===== config.mk =====
export PLATFORM = ihp-sg13g2
export DESIGN_NAME = cordic_seq
export DESIGN_NICKNAME = d
export VERILOG_FILES = /design/src/rtl/cordic_pkg.sv /design/src/rtl/cordic_stage.sv /design/src/rtl/cordic_seq.sv
export SDC_FILE = /design/constraint.sdc
export NUM_CORES = 1
export LEC_CHECK = 0
export ABC_AREA = 1
export BUFFER_PORTS_ARGS = -buffer_cell sg13g2_buf_2
export CORE_UTILIZATION = 50
export DETAILED_ROUTE_END_ITERATION = 7
export PLACE_DENSITY = 0.64
export SLEW_MARGIN = 15
export SYNTH_ARGS = -nofsm -noshare
export SYNTH_HDL_FRONTEND = slang
export SYNTH_SLANG_ARGS = --single-unit

===== constraint.sdc =====
create_clock -name clk -period 4.4 [get_ports clk]
set_clock_uncertainty 0.05 [all_clocks]
set_input_delay 0.44 -clock clk [delete_from_list [all_inputs] [get_ports clk]]
set_output_delay 0.44 -clock clk [all_outputs]
set_load 0.05 [all_outputs]

===== src/rtl/cordic_pkg.sv =====
// Shared constants and types for the iterative CORDIC sine/cosine unit.
//   ITER_DEF : default number of CORDIC iterations
//   K_INIT   : 1/gain for 16 iterations, Q2.30, preloaded into x
//   ATAN     : atan(2^-i) table, Q2.30 radians
//   state_t  : sequencer states
//   FN_*     : function codes selected by the custom-instruction n field
package cordic_pkg;

    localparam int ITER_DEF = 16;

    localparam logic [31:0] K_INIT = 32'h26DD3B6A;

    localparam logic [31:0] ATAN [0:15] = '{
        32'h3243F6A9, 32'h1DAC6705, 32'h0FADBAFD, 32'h07F56EA7,
        32'h03FEAB77, 32'h01FFD55C, 32'h00FFFAAB, 32'h007FFF55,
        32'h003FFFEB, 32'h001FFFFD, 32'h00100000, 32'h00080000,
        32'h00040000, 32'h00020000, 32'h00010000, 32'h00008000
    };

    typedef enum logic [1:0] {
        IDLE = 2'd0,
        RUN  = 2'd1,
        DONE = 2'd2
    } state_t;

    localparam logic [1:0] FN_COS = 2'd0;
    localparam logic [1:0] FN_SIN = 2'd1;
    localparam logic [1:0] FN_RES = 2'd2;

    // Beyond the stored table atan(2^-i) equals 2^-i to well below one LSB,
    // so larger iteration counts fall back to a plain power of two.
    function automatic logic [31:0] atan_lut(input int unsigned i);
        if (i < 16)
            return ATAN[i[3:0]];
        else if (i <= 30)
            return 32'd1 << (30 - i);
        else
            return '0;
    endfunction

endpackage


===== src/rtl/cordic_stage.sv =====
// One CORDIC rotation-mode iteration, purely combinational.
//   x, y, z          : current vector and residual angle (signed Q2.30)
//   shift            : iteration index i, used as the arithmetic shift amount
//   atan_i           : atan(2^-i) for this iteration
//   x_next/y_next/z_next : values after the micro-rotation
module cordic_stage #(
    parameter int W  = 32,
    parameter int SW = 5
) (
    input  logic signed [W-1:0]  x,
    input  logic signed [W-1:0]  y,
    input  logic signed [W-1:0]  z,
    input  logic        [SW-1:0] shift,
    input  logic signed [W-1:0]  atan_i,
    output logic signed [W-1:0]  x_next,
    output logic signed [W-1:0]  y_next,
    output logic signed [W-1:0]  z_next
);

    logic signed [W-1:0] x_sh;
    logic signed [W-1:0] y_sh;

    // Both shifts read the pre-iteration x and y so the rotation is exact.
    assign x_sh = x >>> shift;
    assign y_sh = y >>> shift;

    // Rotate toward z = 0: a negative residual means we overshot.
    always_comb begin
        if (z[W-1]) begin
            x_next = x + y_sh;
            y_next = y - x_sh;
            z_next = z + atan_i;
        end else begin
            x_next = x - y_sh;
            y_next = y + x_sh;
            z_next = z - atan_i;
        end
    end

endmodule


===== src/rtl/cordic_seq.sv =====
// Iterative CORDIC sin/cos unit on a Nios II multicycle custom-instruction port.
// One shared cordic_stage is reused for ITER iterations.
//   clk, reset_n : clock, asynchronous active-low reset
//   clk_en       : clock enable; all state holds while low
//   start        : one-cycle request, dataa and n sampled with it
//   n            : 0=cos, 1=sin, 2=residual angle, 3=reserved (returns 0)
//   dataa        : input angle, signed Q2.30 radians
//   done         : high for the single enabled cycle the result is valid
//   busy         : high while iterating
//   result       : registered result, signed Q2.30
module cordic_seq
    import cordic_pkg::*;
#(
    parameter int ITER = ITER_DEF,
    parameter int W    = 32
) (
    input  logic                clk,
    input  logic                reset_n,
    input  logic                clk_en,
    input  logic                start,
    input  logic        [1:0]   n,
    input  logic signed [W-1:0] dataa,
    output logic                done,
    output logic                busy,
    output logic signed [W-1:0] result
);

    localparam int CW = $clog2(ITER + 1);

    state_t              state;
    state_t              state_next;
    logic [CW-1:0]       cnt;
    logic [1:0]          fn;
    logic signed [W-1:0] x;
    logic signed [W-1:0] y;
    logic signed [W-1:0] z;
    logic signed [W-1:0] x_n;
    logic signed [W-1:0] y_n;
    logic signed [W-1:0] z_n;
    logic signed [W-1:0] atan_i;
    logic                load;
    logic                last;

    function automatic logic signed [W-1:0] select_result(
        input logic [1:0]          f,
        input logic signed [W-1:0] xv,
        input logic signed [W-1:0] yv,
        input logic signed [W-1:0] zv
    );
        case (f)
            FN_COS:  return xv;
            FN_SIN:  return yv;
            FN_RES:  return zv;
            default: return '0;
        endcase
    endfunction

    assign atan_i = W'(atan_lut(32'(cnt)));
    assign last   = (cnt == CW'(ITER - 1));

    cordic_stage #(
        .W  (W),
        .SW (CW)
    ) u_stage (
        .x      (x),
        .y      (y),
        .z      (z),
        .shift  (cnt),
        .atan_i (atan_i),
        .x_next (x_n),
        .y_next (y_n),
        .z_next (z_n)
    );

    // done/busy decode straight from the state register, so they stay
    // glitch-free and hold naturally across clk_en-low cycles.
    always_comb begin
        state_next = state;
        load       = 1'b0;
        done       = 1'b0;
        busy       = 1'b0;
        case (state)
            IDLE: begin
                if (start) begin
                    load       = 1'b1;
                    state_next = RUN;
                end
            end
            RUN: begin
                busy = 1'b1;
                if (last)
                    state_next = DONE;
            end
            DONE: begin
                done = 1'b1;
                // Accepting here gives back-to-back operation with no bubble.
                if (start) begin
                    load       = 1'b1;
                    state_next = RUN;
                end else begin
                    state_next = IDLE;
                end
            end
            default: state_next = IDLE;
        endcase
    end

    always_ff @(posedge clk or negedge reset_n) begin
        if (!reset_n) begin
            state  <= IDLE;
            cnt    <= '0;
            fn     <= FN_COS;
            x      <= '0;
            y      <= '0;
            z      <= '0;
            result <= '0;
        end else if (clk_en) begin
            state <= state_next;
            if (load) begin
                x   <= W'(K_INIT);
                y   <= '0;
                z   <= dataa;
                fn  <= n;
                cnt <= '0;
            end else if (state == RUN) begin
                x   <= x_n;
                y   <= y_n;
                z   <= z_n;
                cnt <= cnt + CW'(1);
                // Capture from the stage outputs so the final iteration is
                // included in the same edge that enters DONE.
                if (last)
                    result <= select_result(fn, x_n, y_n, z_n);
            end
        end
    end

endmodule


# After elaboration in Yosys (flattened, before gate mapping)
# Memories as Yosys holds them, arrays and structs flattened.
# Cells that the tools add are included.
# totals
out_inout_bits,34
elab_cells,63
in_bits,38
n_memories,1
rom_bits,512
ff_bits,137
# mem_list
memory,words,width,read_ports,rd_clocked_by_memory_dff,wr,line,text
(no name shown),16,32,1,0,0,cordic_pkg.sv:34,return ATAN[i[3:0]];
# op_classes
n_addsub,8
eq_ne,7
reduce_logical,8
n_bitwise,2
magnitude_cmp,3
n_mux,24
n_shift,3
# ops
op,count
32-bit two-way mux,13
32-bit adder,3
32-bit one-hot mux with 3 select lines,1
32-bit subtractor,3
32-bit by 5-bit >>> shifter with 32-bit output,2
1-bit by 32-bit << shifter with 32-bit output (first input constant),1
5-bit two-way mux,2
2-bit one-hot mux with 3 select lines,1
5-bit by 5-bit subtractor with 6-bit output (first input constant),1
5-bit by 1-bit adder with 5-bit output (second input constant),1
5-bit by 4-bit == test with 1-bit output (second input constant),1
5-bit >= comparator (second input constant),1
5-bit <= comparator (second input constant),1
5-bit < comparator (second input constant),1
1-bit two-way mux,5
4-bit inverter with 5-bit output,1
2-bit by 1-bit == test with 1-bit output (second input constant),2
2-bit == test (second input constant),2
2-bit zero test,2
2-bit two-way mux,2
2-bit != test (second input constant),2
2-bit AND reduction,2
4-bit AND reduction,1
3-bit AND reduction,1
3 further kinds,3

# Longest topological paths before layout
# Gate-level depths: netlist of the first run.
# depth
depth_word,9
mapped_depth,51
depth_no_buf,49

# Cells and area by module
# From an unflattened synthesis of the first run, not the netlist that was laid out.
# unflattened
hier_cells,2745
area_unflattened_um2,29948.2
# by_module_without_submodules
mod,cells_each,seq_area_each_um2,instances,area_each_um2
cordic_stage,1892,0.0,1,17345.5
cordic_seq,853,6711.5,1,12602.7

# Least setup slack after synthesis of the first run
# No wires, ideal clock.
# synth_timing
kind,reg2reg
start,register cnt[0]
end,register result[31]
period_less_slack_ns,3.692
path_stages_with_launch,46
setup_ns,0.119
arrival_ns,3.523
path_buffers,4
path_slack_ns,0.708
required_time_ns,4.231
path_cell_list,dfrbpq_1 > buf_8 > buf_16 > buf_8 > nand2_1 > nand3_1 > a21oi_2 > nand3b_1 > nand2_1 > a21oi_1 > nand2_2 > nor2_2 > nand4_1 > nor2b_2 > nand3_1 > or2_1 > nor2_2 > nand2_2 > [... 10 more ...] > nand3_1 > nor2b_2 > nor2_1 > xnor2_1 > nor2_2 > nand2b_2 > nor2_1 > nand2_1 > nand2_2 > nand2_2 > nand2_2 > nand2_2 > nand2_1 > nand2_1 > xnor2_1 > nor2_2 > nor2_2 > nor2_2
# synth_between
elab_chain_cells,8
elab_cells_between_ends,24
classes_between,7 x add/sub; 2 x order compare; 1 x eq/ne; 3 x shift; 8 x mux; 1 x bitwise; 1 x reduce/logical; 1 x memory
# synth_rtl
item,line,text
"start, declared",cordic_seq.sv:32,logic [CW-1:0] cnt;
"start signal, assigned",cordic_seq.sv:129,cnt <= cnt + CW'(1);
4-bit inverter with 5-bit output (implied by the code),cordic_pkg.sv:34,
memory read 16 x 32 bit,-,
32-bit two-way mux (implied by the code) (2 in a row),cordic_pkg.sv:34,
32-bit two-way mux,cordic_pkg.sv:33,if (i < 16)
32-bit subtractor or 32-bit adder (tied branches),"cordic_stage.sv:36, cordic_stage.sv:32",
32-bit two-way mux,cordic_stage.sv:29,if (z[W-1]) begin
32-bit one-hot mux with 3 select lines,cordic_seq.sv:50,case (f)
"end signal, assigned",cordic_seq.sv:133,"result <= select_result(fn, x_n, y_n, z_n);"
"end, declared",cordic_seq.sv:25,output logic signed [W-1:0] result
# Several ways; a longest one is shown, not always the timed one. The select of a mux whose other input is x is not followed.
# A chain may end at the register's enable or synchronous reset.

# Final worst setup path of the first run
# layout_timing
start,register cnt[1]
end,register result[31]
# The elaborated chain is that of the path after synthesis.

==> impl_metrics.ini, run 1 <==
[setup_path]
critical_path.max_fanout = 8
critical_path_sink_type = flop
required_ns = 4.62
start_kind = flop
critical_path.most_common_cell = nor2_2
worst_path_max_delay_cell = dfrbpq_2
cp.arrival_ns = 4.64
setup.worst_path.class = flop to flop
cpPeakStageDelay_ns = 0.19

[route]
metal3_wirelength_um = 38800
metal4RoutedLength_um = 6960
routed_via_density = 6.14
metal2_routed_wirelength_after_detailed_routing_um = 39600
wl_um = 85700
drt-pass1-iter-count = 5
first_iter_violations = 1572
post_drt_wl_per_cell_um = 26.3
antenna_violating_nets_post_route = 0
num_vias = 20000
route.detailed.drc = 0

[yosys]
synth.top_cells.by_area = dfrbpq_1 (23%), nand2_1 (17%), nand3_1 (9.1%)
synth.top_cell.area_share_pct = 23.2
prevailing_post_synth_register_cell = dfrbpq_1
synthesis.yosys.warnings = 1
yosys.cell_types.count = 37
ys_seq_area_share_pct = 23.2
netlist_instances = 2660
synth.cell_area_um2 = 29000
synth.most_common_cell = nand2_1
synth_seq_cells = 137
syn_nets = 2698
synth_top_cells_by_count = nand2_1 (668), nand3_1 (291), inv_1 (282), o21ai_1 (222), nor2_1 (202)
syn-mean-instance-area_um2 = 10.9
synth_area_leader_cell = dfrbpq_1

[cts]
clk-insertion-delay-late_ns = 0.39
clock-sinks = 137
cts-root-buf = buf_8
cts.reportedPaths.clkPinSlew_ns = 0.03
post_cts_hold_buffer_count = 0
cts_buffers = 49
htree_num_levels = 5
tritoncts = built
clock_path_buffers = 3

[die]
placementRows = 63
floorplan.die.width_um = 276
dieArea_um2 = 76000
start_util_pct = 50.7
taps = 0
placeableCoreArea_um2 = 57200
die_h_um = 276
boundaryPins = 72

[layout]
layout-drive-gt1-share_pct = 13.5
final_cell_area_um2 = 34800
synthToLayoutAreaGrowth_pct = 20.2
antenna_cells = 0
design.final.nets = 3287
layout.core_utilization_pct = 60.9

[sta]
hold_viol_final = 0
final.min_clock_period_ns = 4.42
fanout_violations = 1
maxSlewHeadroom_pct = 82.9
post_layout_worst_setup_margin_ns = -0.0174
max_slew.worst_pin.slew_ns = 0.429
unrepaired_setup_endpoints_after_global_routing = yes
final.period_utilization_pct = 100
timing.final.setup_violations = 2
whs_ns = 0.164
fin_setup_tns_ns = -0.0301
slew_viol_final = 0
maxClockFrequency_mhz = 226

[global_routing]
pin_count_of_the_biggest_net_entering_global_routing = 17
first_global_vias = 18500
track_usage_pct = 14.0
grt_antenna_before_repair = 0
global_route_wire_length_before_repair_um = 125000
grt_remaining_overflow = 0

[worst_hold_path]
path_class_of_the_lowest_slack_min_delay_path = primary input to flop

[placement]
globalplace.congestion = 0.562
portBuffers = 71
place.detailed.hpwl_um = 69000
placed_area_um2 = 31300

[job]
max_cap_viol_count = 0

[status]
run_status = finished with violations
violations = max-fanout violations, negative setup slack
## state kept, by name, summed over array words and instances, names as in the netlist
signal and cells:
cnt 5, fn 2, result 32, state 2, x 32, y 32
z 32
## cell families (layout without fill, tap and decap cells)
family / count (synthesis) / in the layout / synth area share [%]
compound gates: 454 / 454 / 15.1
mux: 3 / 3 / 0.188
xor+xnor: 144 / 144 / 7.21
simple gates: 1472 / 1472 / 41.7
flops: 137 / 137 / 23.2
buf+inv: 450 / 1046 / 12.7
## path summary, 6_finish.rpt
| kind | startpoint | end | slack [ns] | depth (start not counted) |
|---|---|---|---|---|
| worst min register to register | result[4] | result[4] | 0.24 | 2 |
| worst min-delay path | clk_en | state[1] | 0.16 | 2 |
| min in group asynchronous | reset_n | fn[0] | 0.44 | 2 |
| worst max-delay path | cnt[1] | result[31] | -0.02 | 46 |
| worst max register to register | cnt[1] | result[31] | -0.02 | 46 |
| max in group asynchronous | reset_n | x[31] | 3.01 | 5 |
## stage by stage
step           std cells  setup WS [ns]
2_1_floorplan       2660          0.708
3_3_place_gp        3056         0.0521
3_5_place_dp        3057        -0.0710
4_1_cts             3115        -0.0188
5_1_grt             3256         -0.326
6_report            3256        -0.0174
## worst max-delay path, delay by kind of cell (launching register included)
family                    cells  cell delay (ns)
buffers and inverters         6             0.64
xor gates and xnor gates      1             0.15
DFF                           1             0.19
and+or+nand+nor              39             3.29
## area by class of cell
| cell class | count | area (um2) |
|---|---|---|
| fillers | 3402 | 22300 |
| flip-flops and latches | 137 | 6720 |
| repair buffers | 699 | 5820 |
| clock inverters | 9 | 49.0 |
| inverters | 289 | 1630 |
| clock buffers | 49 | 1500 |
| multi-input cells | 2073 | 19100 |
## routing by layer
metal   part of all wire, %  global-route usage, %
Metal5                 0.36                 0.0902
Metal3                   45                   23.5
Metal2                   46                   32.8
Metal4                  8.1                  0.625
## cells in the final DEF (no fill, tap or decap), drive strengths merged
cell      n
a21o     16
a21oi   159
a221oi   20
a22oi    37
and2     35
and3      1
buf     748
dfrbpq  137
inv     298
mux2      3
nand2   727
nand2b  109
nand3   291
nand3b   10
nand4     4
nor2    229
nor2b    25
nor3     27
nor4      1
o21ai   222
or2      13
xnor2    95
xor2     49
## repair_timing
| item | in CTS | in global routing |
|---|---|---|
| hold endpoints to repair | 0 | 0 |
| pin swaps | 0 | 130 |
| endpoints found under the setup margin | 5 | 41 |
| setup buffers | 0 | 143 |
| gates resized for setup | 5 | 189 |
Power of run 1 is not shown: default switching activity piles up to over one toggle a cycle in this logic, so the estimate is an artifact.
==> run 2, diff against run 1 <==
--- a/config.mk
+++ b/config.mk
@@ -7,10 +7,11 @@
 export LEC_CHECK = 0
 export ABC_AREA = 1
 export BUFFER_PORTS_ARGS = -buffer_cell sg13g2_buf_2
+export CORE_ASPECT_RATIO = 0.8
 export CORE_UTILIZATION = 50
 export DETAILED_ROUTE_END_ITERATION = 7
 export PLACE_DENSITY = 0.64
-export SLEW_MARGIN = 15
+export SLEW_MARGIN = 10
 export SYNTH_ARGS = -nofsm -noshare
 export SYNTH_HDL_FRONTEND = slang
 export SYNTH_SLANG_ARGS = --single-unit
==> constraint.sdc (replaced) <==
create_clock -name clk -period 4.4 [get_ports clk]
set_clock_uncertainty 0.05 [all_clocks]
set_input_delay 0.22 -clock clk [delete_from_list [all_inputs] [get_ports clk]]
set_output_delay 0.22 -clock clk [all_outputs]
set_load 0.05 [all_outputs]
==> impl_metrics.ini, run 2 (synthesis results as in run 1) <==
[setup_path]
cp.arrival_ns = 4.76
worst_path_max_delay_cell = dfrbpq_2
critical_path.max_fanout = 8
critical_path_buf_inv_count = 9
start_kind = flop
cpLargestDelayFamily = simple AND/OR/NAND/NOR gates
required_ns = 4.59
setup.worst_path.class = flop to flop
critical_path.most_common_cell = nor2_2
critical_path_sink_type = flop
cpPeakStageDelay_ns = 0.27

[sta]
post_layout_worst_setup_margin_ns = -0.166
max_slew.worst_pin.slew_ns = 0.469
unrepaired_setup_endpoints_after_global_routing = yes
final.min_clock_period_ns = 4.57
final.period_utilization_pct = 104
maxClockFrequency_mhz = 219
slew_viol_final = 0
maxSlewHeadroom_pct = 81.3
hold_viol_final = 0
fanout_violations = 1
timing.final.setup_violations = 14

[status]
run_status = finished with violations
violations = max-fanout violations, negative setup slack

[placement]
portBuffers = 71
place.detailed.hpwl_um = 67800
globalplace.congestion = 0.573
place_inst = 3031
placed_area_um2 = 31100

[layout]
final_cell_area_um2 = 33800
design.final.nets = 3204
final_cell_mix = nand2_1 (623), buf_1 (472), nand3_1 (291)
layout-drive-gt1-share_pct = 12.3
layout_commonest_cell = nand2_1
synthToLayoutAreaGrowth_pct = 16.8
antenna_cells = 0
layoutNonFillerInstCount = 3173
multiInputGateArea_um2 = 18900
area.sequential_um2 = 6720
fillCellCount = 3435

[die]
floorplan.die.width_um = 304
placeableCoreArea_um2 = 56900
die_h_um = 250
dieArea_um2 = 76100
taps = 0
boundaryPins = 72
placementRows = 56
start_util_pct = 50.9

[global_routing]
grt-busiest-layer = Metal2
global_route_wire_length_before_repair_um = 122000
track_usage_pct = 13.7
global_route.usage.metal4_pct = 0.451
grt_remaining_overflow = 0
groute.layer.metal2.usage_pct = 30.9
grt_util_metal3_pct = 24.1
grt_antenna_before_repair = 0
pin_count_of_the_biggest_net_entering_global_routing = 17
first_global_vias = 18500

[route]
routed_via_density = 6.10
route.detailed.drc = 0
first_iter_violations = 1338
drt-pass1-iter-count = 5
num_vias = 19300
post_drt_wl_per_cell_um = 26.0
antenna_violating_nets_post_route = 0
wl_um = 82500

[cts]
cts.reportedPaths.clkPinSlew_ns = 0.03
tritoncts = built
clk-insertion-delay-late_ns = 0.38
htree_num_levels = 5
clock_path_buffers = 3
cts-root-buf = buf_8
clock-sinks = 137
cts_buffers = 49

[job]
max_cap_viol_count = 0

[worst_hold_path]
path_class_of_the_lowest_slack_min_delay_path = primary input to flop
-- run 2: cell type report --
class                           instances  share of cell area, %
Clock buffer                           49                   4.44
Clock inverter                          9                  0.145
Inverter                              289                   4.84
Multi-Input combinational cell       2073                   55.8
Sequential cell                       137                   19.8
Timing Repair Buffer                  616                   14.9
-- run 2: worst paths after layout --
| check | startpoint | end | slack [ns] | cells after the start |
|---|---|---|---|---|
| max in group asynchronous | reset_n | result[11] | 3.24 | 5 |
| max reg2reg | cnt[1] | result[25] | -0.17 | 45 |
| max | cnt[1] | result[25] | -0.17 | 45 |
| min | dataa[0] | z[0] | 0.04 | 3 |
| min in group asynchronous | reset_n | z[30] | 0.10 | 1 |
| min reg2reg | result[12] | result[12] | 0.24 | 2 |
-- run 2: metrics by stage --
stage | utilization, % | hold slack, ns | worst slack [ns] | setup TNS, ns
2_1_floorplan | - | 0.229 | 0.708 | 0
3_3_place_gp | 54.7 | 0.229 | -0.0273 | -0.0273
3_5_place_dp | 54.7 | 0.230 | -0.129 | -0.695
4_1_cts | 57.7 | 0.00733 | -0.00317 | -0.00317
5_1_grt | 59.5 | 0.00199 | -0.497 | -9.65
6_report | 59.5 | 0.0409 | -0.166 | -1.28
-- run 2: layer usage --
metal	vias to the layer above	wire length, um
Metal1	9613	-
Metal2	8901	37200
Metal3	794	39700
Metal4	32	5170
Metal5	-	474
-- run 2: timing repair --
action                                 4_1_cts  5_1_grt
gates resized for setup                     15      111
endpoints found under the hold margin        3        0
hold buffers                                 3        0
setup endpoints to repair                   14       38
setup buffers                                8       76
pin swaps                                    6      102
-- run 2: tightest hold or removal path, stage by stage --
cell     delay [ns]
buf_2          0.06
a21oi_1        0.08
a22oi_1        0.07
Power of run 2 is left out for the same reason.
==> run 3, diff against run 2 <==
--- a/config.mk
+++ b/config.mk
@@ -14,4 +14,5 @@
 export SLEW_MARGIN = 10
 export SYNTH_ARGS = -nofsm -noshare
 export SYNTH_HDL_FRONTEND = slang
+export SYNTH_HIERARCHICAL = 1
 export SYNTH_SLANG_ARGS = --single-unit
==> impl_metrics.ini, run 3 <==
[placement]
globalplace.congestion = 0.601
portBuffers = 71
place.detailed.hpwl_um = 64200
setup_slack_placement_ns = -0.145
placed_area_um2 = 31600

[layout]
final_cell_area_um2 = 35600
final_cell_mix = nand2_1 (633), buf_1 (518), nand3_1 (268)
design.final.nets = 3351
layout_commonest_cell = nand2_1
fillCellCount = 3511
antenna_cells = 0
synthToLayoutAreaGrowth_pct = 19.0
layout-drive-gt1-share_pct = 14.9

[global_routing]
pin_count_of_the_biggest_net_entering_global_routing = 17
global_route_wire_length_before_repair_um = 119000
track_usage_pct = 12.7
grt_remaining_overflow = 0
grt_antenna_before_repair = 0
first_global_vias = 18700

[sta]
final.period_utilization_pct = 104
final.min_clock_period_ns = 4.57
max_slew.worst_pin.slew_ns = 0.433
maxClockFrequency_mhz = 219
hold_viol_final = 0
post_layout_worst_setup_margin_ns = -0.172
fin_setup_tns_ns = -0.892
slew_viol_final = 0
unrepaired_setup_endpoints_after_global_routing = yes
maxSlewHeadroom_pct = 82.7
timing.final.setup_violations = 9
fanout_violations = 1

[yosys]
synth_area_leader_cell = dfrbpq_1
syn-mean-instance-area_um2 = 10.9
synth.top_cells.by_area = dfrbpq_1 (22%), nand2_1 (19%), nand3_1 (8.1%)
synth.most_common_cell = nand2_1
synthesis.yosys.warnings = 4
prevailing_post_synth_register_cell = dfrbpq_1
synth_seq_cells = 137
ys_seq_area_share_pct = 22.4
yosys.cell_types.count = 41
synth.top_cell.area_share_pct = 22.4
synth.cell_area_um2 = 29900
synth_top_cells_by_count = nand2_1 (773), inv_1 (275), nand3_1 (268), o21ai_1 (260), nor2_1 (225)
netlist_instances = 2745

[setup_path]
critical_path.most_common_cell = nand3_1
timing.reg2reg.setup_slack_ns = -0.17
start_kind = flop
reg2reg_from = cnt[0]
required_ns = 4.60
reg2reg_to = result[31]
cp.arrival_ns = 4.78
worst_path_max_delay_cell = dfrbpq_2
cpPeakStageDelay_ns = 0.24
timing.reg2reg.worst_path_depth = 41
setup.worst_path.class = flop to flop
critical_path_sink_type = flop
critical_path.max_fanout = 8

[route]
wl_um = 80700
antenna_violating_nets_post_route = 0
first_iter_violations = 1399
post_drt_wl_per_cell_um = 24.3
num_vias = 19700
route.detailed.drc = 0
drt-pass1-iter-count = 5
routed_via_density = 5.92

[cts]
htree_num_levels = 5
cts-root-buf = buf_8
tritoncts = built
clock-sinks = 137
clk-insertion-delay-late_ns = 0.38
cts.reportedPaths.clkPinSlew_ns = 0.03
cts_buffers = 49
clock_path_buffers = 3

[die]
start_util_pct = 50.9
boundaryPins = 72
floorplan.die.width_um = 309
taps = 0
placementRows = 57
die_h_um = 254
dieArea_um2 = 78400
placeableCoreArea_um2 = 58800

[worst_hold_path]
path_class_of_the_lowest_slack_min_delay_path = primary input to async pin

[status]
run_status = finished with violations
violations = max-fanout violations, negative setup slack

[job]
max_cap_viol_count = 0
run 3: cell types whose count changed in the layout (fill, tap and decap cells not counted), moves of 17 or more:
cell / previous run / this run
xor2_1: 49 / 73
a221oi_1: 20 / 1
inv_2: 7 / 24
nand3_1: 291 / 268
a21oi_1: 148 / 171
nand2_2: 104 / 162
a22oi_1: 37 / 8
nor2b_1: 15 / 33
o21ai_1: 222 / 260
buf_1: 472 / 518
inv_1: 287 / 264
run 3: layer usage:
layer | vias up | wire, um | global-route usage (%)
Metal4 | 43 | 5200 | 0.434
Metal2 | 8949 | 35900 | 27.0
Metal3 | 731 | 39200 | 23.5
Metal5 | - | 325 | 0.101
Metal1 | 9933 | - | -
run 3: layout make-up:
| type | count | area, um2 | share of cell area [%] |
|---|---|---|---|
| Inverter | 284 | 1650 | 4.62 |
| Sequential cell | 137 | 6720 | 18.8 |
| Clock inverter | 9 | 49.0 | 0.137 |
| Tie cell | 3 | 21.8 | 0.0611 |
| Clock buffer | 49 | 1500 | 4.22 |
| Timing Repair Buffer | 673 | 5820 | 16.3 |
| Multi-Input combinational cell | 2165 | 19900 | 55.8 |
run 3: critical path, delay by kind of cell (launching register included):
family,cells,cell delay [ns]
buffers and inverters,3,0.23
flip-flops,1,0.24
AND/OR/NAND/NOR,35,3.64
AO/OA/AOI/OAI,3,0.31
run 3: worst max-delay path by stage:
stage / startpoint / to / slack, ns / cells after the start
floorplan: cnt[0] / z[31] / 0.24 / 54
global placement: cnt[0] / result[30] / -0.05 / 43
detailed placement: cnt[0] / result[30] / -0.14 / 42
CTS: cnt[1] / result[31] / 0.003 / 51
global route: cnt[0] / result[31] / -0.49 / 41
finish: cnt[0] / result[31] / -0.17 / 41
run 3: logic make-up (layout without fill, tap and decap cells):
family          count (synthesis)  after routing  synth area share, %
mux                             4              4                0.248
compound gates                480            480                 15.0
other cells                     1              3               0.0242
buf+inv                       442           1015                 13.8
simple gates                 1512           1512                 40.4
flops                         137            137                 22.4
xor+xnor                      169            169                 8.19
run 3: stage by stage:
step / utilization (%) / hold slack [ns] / instances
floorplan: - / 0.215 / 2747
global placement: 53.8 / 0.228 / 3127
detailed placement: 53.8 / 0.231 / 3127
CTS: 56.7 / 0.00426 / 3199
global route: 60.6 / 0.0275 / 3320
finish: 60.6 / 0.0579 / 3320
run 3: repair_timing:
action                     4_1_cts  5_1_grt
resized for setup               17      295
hold endpoints to repair         4        0
setup endpoints to repair       12       38
setup buffers                   10      124
hold buffers                     4        0
pin swaps                        9      130
Power of run 3 is left out for the same reason.
